**src/rtl/rfdc_pkg.sv**
```systemverilog
// Shared types and default widths for the RFDC burst sequencer.
package rfdc_pkg;

   localparam int BEAT_W_DEF = 16;
   localparam int REP_W_DEF  = 8;

   typedef enum logic [1:0] {
      ST_IDLE  = 2'd0,
      ST_BURST = 2'd1,
      ST_GAP   = 2'd2,
      ST_DONE  = 2'd3
   } state_t;

endpackage

```
**src/rtl/rfdc_burst_sequencer.sv**
```systemverilog
// Gates a sine sample source into repeated bursts of handshaked beats separated by idle gaps.
// Handshake: a beat transfers on a cycle where src_tvalid and src_tready are both high.
module rfdc_burst_sequencer
   import rfdc_pkg::*;
#(
   parameter int BEAT_W = BEAT_W_DEF,
   parameter int REP_W  = REP_W_DEF
) (
   input  logic              clk,
   input  logic              rst_n,
   input  logic              start,
   input  logic              abort,
   input  logic [BEAT_W-1:0] cfg_burst_beats,
   input  logic [BEAT_W-1:0] cfg_gap_cycles,
   input  logic [REP_W-1:0]  cfg_repeat,
   output logic              src_enable,
   input  logic              src_tvalid,
   input  logic              src_tready,
   output logic              busy,
   output logic              done,
   output logic              cfg_err,
   output logic [REP_W-1:0]  burst_idx
);

   state_t            state, state_nxt;
   logic [BEAT_W-1:0] cnt, cnt_nxt;
   logic [BEAT_W-1:0] lat_beats, lat_beats_nxt;
   logic [BEAT_W-1:0] lat_gap, lat_gap_nxt;
   logic [REP_W-1:0]  lat_rep, lat_rep_nxt;
   logic [REP_W-1:0]  idx_nxt;
   logic              cfg_err_nxt;
   logic              beat_hs;
   logic              last_burst;

   assign beat_hs    = src_tvalid & src_tready;
   assign last_burst = (lat_rep != '0) && (burst_idx == lat_rep - REP_W'(1));

   // Outputs decode the registered state only, so there is no input-to-output path.
   assign src_enable = (state == ST_BURST);
   assign busy       = (state != ST_IDLE);
   assign done       = (state == ST_DONE);

   always_ff @(posedge clk or negedge rst_n) begin
      if (!rst_n) begin
         state     <= ST_IDLE;
         cnt       <= '0;
         lat_beats <= '0;
         lat_gap   <= '0;
         lat_rep   <= '0;
         burst_idx <= '0;
         cfg_err   <= 1'b0;
      end else begin
         state     <= state_nxt;
         cnt       <= cnt_nxt;
         lat_beats <= lat_beats_nxt;
         lat_gap   <= lat_gap_nxt;
         lat_rep   <= lat_rep_nxt;
         burst_idx <= idx_nxt;
         cfg_err   <= cfg_err_nxt;
      end
   end

   // One counter serves both as the beat count in BURST and the cycle count in GAP.
   always_comb begin
      state_nxt     = state;
      cnt_nxt       = cnt;
      lat_beats_nxt = lat_beats;
      lat_gap_nxt   = lat_gap;
      lat_rep_nxt   = lat_rep;
      idx_nxt       = burst_idx;
      cfg_err_nxt   = 1'b0;

      if (state != ST_IDLE && abort) begin
         state_nxt = ST_IDLE;
         cnt_nxt   = '0;
      end else begin
         case (state)
            ST_IDLE: begin
               if (start && !abort) begin
                  if (cfg_burst_beats == '0) begin
                     cfg_err_nxt = 1'b1;
                  end else begin
                     lat_beats_nxt = cfg_burst_beats;
                     lat_gap_nxt   = cfg_gap_cycles;
                     lat_rep_nxt   = cfg_repeat;
                     cnt_nxt       = '0;
                     idx_nxt       = '0;
                     state_nxt     = ST_BURST;
                  end
               end
            end
            ST_BURST: begin
               if (beat_hs) begin
                  if (cnt == lat_beats - BEAT_W'(1)) begin
                     cnt_nxt = '0;
                     if (last_burst) begin
                        state_nxt = ST_DONE;
                     end else if (lat_gap != '0) begin
                        state_nxt = ST_GAP;
                     end else begin
                        idx_nxt = burst_idx + REP_W'(1);
                     end
                  end else begin
                     cnt_nxt = cnt + BEAT_W'(1);
                  end
               end
            end
            ST_GAP: begin
               if (cnt == lat_gap - BEAT_W'(1)) begin
                  cnt_nxt   = '0;
                  idx_nxt   = burst_idx + REP_W'(1);
                  state_nxt = ST_BURST;
               end else begin
                  cnt_nxt = cnt + BEAT_W'(1);
               end
            end
            ST_DONE: begin
               state_nxt = ST_IDLE;
            end
            default: begin
               state_nxt = ST_IDLE;
            end
         endcase
      end
   end

endmodule

```
**config.mk**
```make
export PLATFORM = asap7
export DESIGN_NAME = rfdc_burst_sequencer
export DESIGN_NICKNAME = d
export VERILOG_FILES = /design/src/rtl/rfdc_pkg.sv /design/src/rtl/rfdc_burst_sequencer.sv
export SDC_FILE = /design/constraint.sdc
export NUM_CORES = 1
export LEC_CHECK = 0
export ABC_AREA = 1
export BUFFER_PORTS_ARGS = -buffer_cell BUFx4_ASAP7_75t_R
export CORE_MARGIN = 2
export CORE_UTILIZATION = 39
export CORNER = TC
export DETAILED_ROUTE_END_ITERATION = 12
export PLACE_DENSITY_LB_ADDON = 0.12
export SLEW_MARGIN = 20
export SYNTH_ARGS = -nofsm -noshare
export SYNTH_HDL_FRONTEND = slang
export SYNTH_SLANG_ARGS = --single-unit
```
**constraint.sdc**
```tcl
# times in ps, capacitances in fF
create_clock -name clk -period 830 [get_ports clk]
set_clock_uncertainty 5 [all_clocks]
set_input_delay 124.5 -clock clk [delete_from_list [all_inputs] [get_ports clk]]
set_output_delay 124.5 -clock clk [all_outputs]
set_load 1 [all_outputs]
```
Word-level counts from Yosys, hierarchy flattened
Cells that the tools add are included.
Widths: inputs -> output; s select.
- bits of input ports: 46
- register bits after elaboration: 67
- eq/ne operators: 19
- bitwise gates (word level): 3
- reduce and logical (&&, ||, !) cells: 15
- add/subtract/negate cells: 5
- muxes and demuxes: 28
- operator list (cell ; number):
    $mux 16 ; 6
    $mux 8 ; 7
    $pmux 16 s3 ; 1
    $eq 16x16->1 ; 2
    $sub 16x1->16 const B ; 2
    $pmux 8 s3 ; 1
    $add 16x1->16 const B ; 1
    $logic_not 16->1 ; 1
    $mux 2 ; 8
    $reduce_bool 16->1 ; 1
    $ne 2x2->1 const B ; 5
    $ne 3x3->1 const B ; 3
    $reduce_and 9->1 ; 1
    $add 8x1->8 const B ; 1
    $eq 8x8->1 ; 1
    $pmux 2 s4 ; 1
    $reduce_and 4->1 ; 2
    $reduce_bool 8->1 ; 1
    $sub 8x1->8 const B ; 1
    $ne 3x1->1 const B ; 2
    $reduce_and 6->1 ; 1
    $eq 2x2->1 const B ; 2
    $mux 1 ; 4
    $ne 2x1->1 const B ; 2
    other kinds (10) ; 13

Depth between registers and ports, before layout
Gate-level depths: netlist of run 1.
- depth after elaboration: 8
- gate-level depth with buffers: 15
- depth with buffers taken out: 14

Worst setup path after synthesis of run 1
OpenSTA, ideal clock, no wires.
- kind: register to register
- start: reg lat_gap[8]
- end: reg burst_idx[1]
- period minus slack after synthesis: 397.4 ps
- setup time: 22.0 ps
- cell stages (with the launch flop): 14
- slack: 432.6 ps
- arrival time: 370.5 ps
- path buffers: 1
- data required time: 803.0 ps
- cell sequence: DFFASRHQNx1 -> NAND2x1 -> NOR2x1 -> NAND3x1 -> NOR2x2 -> XOR2x2 -> NOR2x1 -> NAND2x1 -> NOR2x1 -> AOI21x1 -> NOR2x2 -> BUFx12f -> AO21x1 -> NAND2x1
- word-level cells in the longest chain between the ends: 4
- RTL lines (item ; line ; text):
    start: declaration ; rfdc_burst_sequencer.sv:28 ; logic [BEAT_W-1:0] lat_gap, lat_gap_nxt;
    start signal: assignment ; rfdc_burst_sequencer.sv:56 ; lat_gap <= lat_gap_nxt;
    $sub 16x1->16 ; rfdc_burst_sequencer.sv:109 ; if (cnt == lat_gap - BEAT_W'(1)) begin
    $eq 16x16->1 ; rfdc_burst_sequencer.sv:109 ;
    $ne 2x2->1 (no line) ; n/a ;
    $reduce_and 9->1 (no line) * ; n/a ;
    end signal: assignment ; rfdc_burst_sequencer.sv:58 ; burst_idx <= idx_nxt;
    end: declaration ; rfdc_burst_sequencer.sv:22 ; output logic [REP_W-1:0] burst_idx
Every way passes the cells marked *; elsewhere a longest branch is shown, timed or not.
A chain may end at the register's enable or synchronous reset.

Final worst setup path of run 1
- start: reg lat_gap[0]
- end: reg burst_idx[3]
Same word-level chain as after synthesis.

==> impl_metrics.py, run 1 <==
metrics = {
    "clock_network": {
        "cts_htree_levels": 3,
        "cts_tree": "done",
        "cts_setup_buffers": 0,
        "cts_buffers": 9,
        "clock_path_buffers": 2,
        "worstSkewPairLatency_ps": 63,
        "path_clk_slew_ps": 22,
        "cts_hold_buf": 0,
        "cts.sinks": 67,
        "cts_resized": 0,
        "clock-root-buffer": "BUFx4",
    },
    "power": {
        "p_switching_mw": 0.331,
        "leakagePower_nw": 57.8,
        "sw_frac_of_total": 0.467,
        "p_clk_frac": 0.104,
        "max-vdd-ir-drop_mv": 1.75,
        "p_int_mw": 0.378,
        "p_per_area_nw_per_um2": 8020,
        "p_seq_frac": 0.273,
        "combPwrFrac": 0.623,
    },
    "critical_path": {
        "r2r_setup_slack_ps": 393,
        "path_class": "reg2reg",
        "path_max_fanout": 16,
        "startpoint_type": "register",
        "rr_worst_depth": 12,
        "worstReg2RegEnd": "burst_idx[3]$_DFFE_PN0P_",
        "worst_ep_required_time_ps": 871,
        "cp-end-kind": "register",
        "reg2reg_from": "lat_gap[0]$_DFFE_PN0P_",
        "crit_arrival_ps": 478,
    },
    "finish": {
        "drive_above_1_share": 0.227,
        "layoutNonFillerInstCount": 807,
        "antenna_cells": 0,
        "nNetsFinal": 747,
        "area_growth_pct": 16.1,
        "post-route-util": 0.462,
        "fillCellCount": 1025,
    },
    "synthesis": {
        "synth_top_area_frac": 0.334,
        "synth_area_um2": 76.1,
        "synth_cell_types": 33,
        "synth_common_cells": "NOR2x1, DFFASRHQNx1, INVx1",
        "syn_area_per_cell_um2": 0.131,
        "synthArstFlopShare": 1.00,
        "yosysTopAreaCell": "DFFASRHQNx1",
        "synth_cells": 580,
        "synthTopCellsByArea": "DFFASRHQNx1, NOR2x1, XOR2x2",
        "ys_seq_elements": 67,
        "yosys_warnings": 1,
        "ys_seq_area_frac": 0.334,
        "synth_ff_type": "DFFASRHQNx1",
        "yosysMostFrequentCell": "NOR2x1",
    },
    "floorplanning": {
        "core-area_um2": 191,
        "die_w_um": 18.0,
        "die_area_um2": 323,
        "io_pins": 58,
        "rows": 51,
        "die_y_um": 18.0,
        "start_util": 0.398,
    },
    "global_routing": {
        "overflow": 0,
        "grt_first_pass_wirelength_mm": 2.42,
        "grt_max_degree": 81,
        "grt_pass1_vias": 4795,
        "grt_use_total": 0.0586,
    },
    "timing": {
        "setup_slack_ps": 393,
        "period_share": 0.526,
        "finalCriticalPeriod_ps": 437,
        "maxSlewHeadroom": 0.466,
        "tns_ps": 0,
        "grt_setup_unrepaired": "no",
        "worst_pin_slew_ps": 171,
        "setup_violations": 0,
        "maxSlewViolCount": 0,
        "max_freq_ghz": 2.29,
        "whs_ps": 62.7,
        "finalHoldViolCount": 0,
    },
    "flow_run": {
        "cap_viol_max_count": 0,
    },
    "route": {
        "drcViolationCount": 0,
        "vias": 4994,
        "wl_per_cell_um": 1.88,
        "wl_mm": 1.52,
        "drtIter0Drc": 96,
        "routed-wl-m4_um": 89,
        "ant_nets": 0,
        "routed-wl-m3_um": 735,
        "first_pass_iters": 3,
        "wl_m2_um": 657,
        "highest_layer": "M5",
        "via_per_inst": 6.19,
    },
    "place": {
        "hpwl_mm": 1.24,
        "place_inst": 792,
        "routabilityCongestion": 0.574,
        "pre_cts_slack_ps": 380,
        "portBuffers": 57,
    },
    "run_status": {
        "status": "complete, no violations",
    },
    "min_path": {
        "hold_path_depth": 2,
        "holdPathEnd": "burst_idx[3]$_DFFE_PN0P_",
        "min_path_type": "reg2reg",
        "worstHoldStart": "burst_idx[3]$_DFFE_PN0P_",
    },
}
==> worst max path at each step <==
stage / start / endpoint / slack (ps)
after CTS: lat_gap[0]$_DFFE_PN0P_ / burst_idx[3]$_DFFE_PN0P_ / 394
after floorplan: lat_gap[8]$_DFFE_PN0P_ / burst_idx[1]$_DFFE_PN0P_ / 433
after detailed placement: cfg_burst_beats[5] / cnt[15]$_DFFE_PN0P_ / 380
after global routing: lat_gap[0]$_DFFE_PN0P_ / burst_idx[1]$_DFFE_PN0P_ / 378
after global placement: cfg_burst_beats[5] / cnt[15]$_DFFE_PN0P_ / 386
final: lat_gap[0]$_DFFE_PN0P_ / burst_idx[3]$_DFFE_PN0P_ / 393
==> critical path, cell delays in order, from the launching register on <==
cell	delay, ps
DFFASRHQNx1	88
NAND2x2	35
NOR2x2	29
NAND2x1	34
NOR2x1	25
XOR2x2	38
AOI21x1	13
NAND2x1	17
NOR2x1	15
AOI21x1	24
NOR2x2	42
AO21x1	36
NAND2x1	11
==> through the flow <==
step | total power [mW] | area [um2]
after detailed placement | 0.640 | 86.5
after global routing | 0.741 | 88.3
after CTS | 0.715 | 88.3
after floorplan | 0.594 | 79.0
after global placement | 0.635 | 86.5
final | 0.708 | 88.3
==> routing by layer <==
metal,vias to the layer above,track usage
M5,0,0.0177
M3,162,0.116
M6,0,0
M7,-,0
M2,2775,0.135
M1,2030,-
M4,27,0.0176
==> flip-flops by register name (all words and copies together) (netlist names) <==
signal,flops
lat_rep,8
lat_beats,16
burst_idx,8
state,2
cfg_err,1
lat_gap,16
cnt,16
==> power by group through the flow <==
stage | Combinational [mW] | Sequential, mW | Clock, mW
final | 0.442 | 0.193 | 0.0736
after global routing | 0.465 | 0.197 | 0.0786
after CTS | 0.445 | 0.194 | 0.0754
after detailed placement | 0.443 | 0.197 | 0
after global placement | 0.439 | 0.197 | 0
after floorplan | 0.408 | 0.185 | 0
==> cells in the final DEF (no fill, tap or decap), types with 3 or more instances in the layout <==
cell type	instances
XNOR2x2	10
OAI21x1	23
INVx1	64
AND2x2	14
DFFASRHQNx1	67
AO21x1	61
TIEHIx1	67
AOI211x1	3
NOR2x1	124
OR4x1	7
NAND3x1	17
NAND2x1	51
AND4x1	3
BUFx4	66
BUFx10	3
XOR2x2	43
NOR2x2	8
AND3x1	17
NAND2x2	6
OR3x1	7
AOI21x1	23
NOR3x1	5
==> kinds of logic after synthesis <==
logic type             after synthesis  share of synthesized area
flip-flops                          67                      0.334
XOR/XNOR                            55                      0.116
AO/OA/AOI/OAI                      116                      0.157
AND/OR/NAND/NOR                    262                      0.336
buffers and inverters               79                     0.0560
other                                1                   0.000575
==> final cells by class <==
| cell class | count | area (um2) | area share |
|---|---|---|---|
| clock buffer | 15 | 1.85 | 0.0210 |
| inverter | 65 | 2.86 | 0.0323 |
| multi-input combinational | 433 | 46.4 | 0.525 |
| sequential | 67 | 25.4 | 0.288 |
| tap | 102 | 2.97 | 0.0337 |
| tie | 67 | 2.93 | 0.0332 |
| timing repair buffer | 58 | 5.96 | 0.0675 |
No activity file was read; power rests on OpenSTA's default activity.
==> run 2: changes to the inputs <==
--- a/config.mk
+++ b/config.mk
@@ -5,7 +5,7 @@
 export SDC_FILE = /design/constraint.sdc
 export NUM_CORES = 1
 export LEC_CHECK = 0
-export ABC_AREA = 1
+export ABC_AREA = 0
 export BUFFER_PORTS_ARGS = -buffer_cell BUFx4_ASAP7_75t_R
 export CORE_MARGIN = 2
 export CORE_UTILIZATION = 39
==> constraint.sdc (replaced) <==
# times in ps, capacitances in fF
create_clock -name clk -period 450 [get_ports clk]
set_clock_uncertainty 5 [all_clocks]
set_input_delay 67.5 -clock clk [delete_from_list [all_inputs] [get_ports clk]]
set_output_delay 67.5 -clock clk [all_outputs]
set_load 1 [all_outputs]
==> run 2 against run 1 <==
  * Worst setup slack got worse by 380 ps
  * First-iteration DRC count is 14% higher
  * Fmax grew 0.69%
  * Global-route usage grew 0.53 points
  * Non-clock buffer count increased by 36
  * Sequential share of layout area up 2.4 points
  * Synthesized cell count decreased by 18%
  * Cell count decreased by 11%
  * Via count decreased by 1.4%
  * Clock-buffer cell count decreased by 2
  * Flip-flop and latch count did not move
  * Largest cell class unchanged
==> impl_metrics.py, run 2 <==
metrics = {
    "run_status": {
        "status": "complete, no violations",
    },
    "flow_run": {
        "cap_viol_max_count": 0,
    },
    "synthesis": {
        "synth_area_um2": 66.6,
        "yosys_warnings": 1,
        "ys_seq_elements": 67,
        "syn_area_per_cell_um2": 0.141,
        "yosysTopAreaCell": "DFFASRHQNx1",
        "synth_cells": 473,
        "synth_top_area_frac": 0.381,
        "synth_cell_types": 39,
        "synth_common_cells": "DFFASRHQNx1, AO21x1, NOR2x1",
        "ys_seq_area_frac": 0.381,
        "synthTopCellsByArea": "DFFASRHQNx1, AO21x1, NOR2x1",
        "synth_ff_type": "DFFASRHQNx1",
        "yosysMostFrequentCell": "DFFASRHQNx1",
        "synthArstFlopShare": 1.00,
    },
    "critical_path": {
        "max_stage_delay_ps": 63,
        "startpoint_type": "register",
        "path_max_fanout": 14,
        "slowest_stage": "DFFASRHQNx1",
        "r2r_setup_slack_ps": 16,
        "rr_worst_depth": 9,
        "path_class": "reg2reg",
        "worst-path-buf-inv": 0,
        "worst_ep_required_time_ps": 505,
        "cp-end-kind": "register",
        "crit_family": "simple AND/OR/NAND/NOR gates",
        "crit_arrival_ps": 489,
        "worstReg2RegEnd": "cnt[8]$_DFFE_PN0P_",
        "reg2reg_from": "lat_beats[2]$_DFFE_PN0P_",
        "path_cells": "AND4x2, AND4x1, AND5x1, AO21x1, AND5x1, AND4x1, OAI21x1, AO21x2, AND2x4",
    },
    "timing": {
        "finalCriticalPeriod_ps": 434,
        "worst_pin_slew_ps": 214,
        "setup_violations": 0,
        "maxSlewHeadroom": 0.331,
        "tns_ps": 0,
        "grt_setup_unrepaired": "no",
        "finalHoldViolCount": 0,
        "max_freq_ghz": 2.30,
        "whs_ps": 14.7,
        "period_share": 0.964,
        "maxSlewViolCount": 0,
    },
    "finish": {
        "drive_above_1_share": 0.336,
        "reg.largest.list": "cnt: 16 flops, lat_beats: 16 flops, lat_gap: 16 flops",
        "antenna_cells": 0,
        "final_cell_mix": "DFFASRHQNx1, TIEHIx1, BUFx4",
        "area_growth_pct": 22.5,
        "nNetsFinal": 669,
        "post-route-util": 0.494,
        "design_area_um2": 81.6,
    },
    "power": {
        "totalPowerFinal_mw": 1.05,
        "leakagePower_nw": 59.8,
        "sw_frac_of_total": 0.408,
        "max-vdd-ir-drop_mv": 2.73,
        "p_int_mw": 0.620,
        "p_seq_frac": 0.294,
        "p_switching_mw": 0.427,
        "p_clk_frac": 0.127,
        "combPwrFrac": 0.578,
        "p_per_area_nw_per_um2": 12800,
    },
    "global_routing": {
        "grt_first_pass_wirelength_mm": 2.35,
        "grt_util_m4": 0.0206,
        "use_m3": 0.125,
        "grt_use_total": 0.0640,
        "m2_usage": 0.145,
        "grt_max_degree": 68,
        "overflow": 0,
        "grt_pass1_vias": 4506,
        "grt.busiest_layer": "M2",
    },
    "place": {
        "routabilityCongestion": 0.556,
        "placed_area_um2": 79.8,
        "portBuffers": 57,
        "hpwl_mm": 1.20,
    },
    "floorplanning": {
        "die_area_um2": 291,
        "rows": 47,
        "start_util": 0.403,
        "die_w_um": 17.1,
        "io_pins": 58,
        "core-area_um2": 165,
        "die_y_um": 17.1,
    },
    "min_path": {
        "min_path_type": "in2async",
    },
    "route": {
        "wl_per_cell_um": 2.10,
        "drcViolationCount": 0,
        "vias": 4925,
        "wl_mm": 1.52,
        "via_per_inst": 6.82,
        "drtIter0Drc": 109,
        "ant_nets": 0,
        "first_pass_iters": 3,
    },
    "clock_network": {
        "cts.sinks": 67,
        "cts_buffers": 9,
        "clock_path_buffers": 2,
        "cts_htree_levels": 3,
        "clock-root-buffer": "BUFx4",
        "path_clk_slew_ps": 27,
        "cts_tree": "done",
        "cts_resized": 0,
        "worstSkewPairLatency_ps": 66,
        "cts_hold_buf": 0,
        "cts_setup_buffers": 0,
    },
}
[run 2: changes by cell type in the layout (fill, tap and decap cells not counted), sizes merged, moves of 11 or more]
cell,change
NAND2,-40
OAI21,-11
AND3,+12
OR3,+13
XOR2,-23
BUF,+34
NAND3,-15
AND4,+13
INV,-28
XNOR2,+18
NOR2,-78
AOI21,-17
[run 2: stage by stage]
| step | setup WS, ps | instances |
|---|---|---|
| floorplan | 3.75 | 539 |
| global placement | 19.0 | 706 |
| detailed placement | 14.0 | 706 |
| CTS | 17.5 | 722 |
| global route | 0.152 | 722 |
| finish | 16.0 | 722 |
[run 2: final cells by class]
type,instances,area (um2)
multi-input combinational,350,38.0
tap,94,2.74
sequential,67,25.4
timing repair buffer,94,9.23
tie,67,2.93
inverter,34,1.50
fill,910,83.6
clock inverter,3,0.219
clock buffer,13,1.57
[run 2: how the worst max path moves through the flow]
stage | from | end | slack (ps) | depth (start not counted)
2_1_floorplan | state[0]$_DFFE_PN0P_ | cnt[15]$_DFFE_PN0P_ | 4 | 9
3_3_place_gp | cfg_burst_beats[5] | cnt[14]$_DFFE_PN0P_ | 19 | 11
3_5_place_dp | cfg_burst_beats[5] | cnt[14]$_DFFE_PN0P_ | 14 | 11
4_1_cts | lat_beats[2]$_DFFE_PN0P_ | cnt[8]$_DFFE_PN0P_ | 18 | 9
5_1_grt | lat_beats[2]$_DFFE_PN0P_ | cnt[8]$_DFFE_PN0P_ | 0.2 | 9
6_report | lat_beats[2]$_DFFE_PN0P_ | cnt[8]$_DFFE_PN0P_ | 16 | 9
[run 2: power by group through the flow]
| stage | Combinational [mW] | Clock [mW] | Sequential [mW] |
|---|---|---|---|
| 6_report | 0.606 | 0.133 | 0.308 |
| 4_1_cts | 0.606 | 0.136 | 0.309 |
| 5_1_grt | 0.634 | 0.142 | 0.314 |
| 3_5_place_dp | 0.604 | 0 | 0.313 |
| 2_1_floorplan | 0.494 | 0 | 0.309 |
| 3_3_place_gp | 0.598 | 0 | 0.312 |
[run 2: worst register-to-register path, stage by stage, from the launching register on]
cell and delay (ps):
DFFASRHQNx1 63, AND4x2 53, AND4x1 46, AND5x1 44, AO21x1 17, AND5x1 39, AND4x1 39, OAI21x1 28
AO21x2 55, AND2x4 40
[run 2: logic make-up after synthesis]
| logic type | Yosys count | share of synthesized area |
|---|---|---|
| DFF | 67 | 0.381 |
| xor gates and xnor gates | 50 | 0.120 |
| AOI/OAI and AO/OA | 102 | 0.162 |
| other | 1 | 0.000657 |
| and+or+nand+nor | 198 | 0.288 |
| buffers and inverters | 55 | 0.0477 |
[run 2: metal layers]
metal | vias up | wire length [um]
M1 | 1884 | -
M2 | 2760 | 601
M3 | 229 | 735
M4 | 52 | 108
M5 | 0 | 70
M6 | 0 | 0
M7 | - | 0
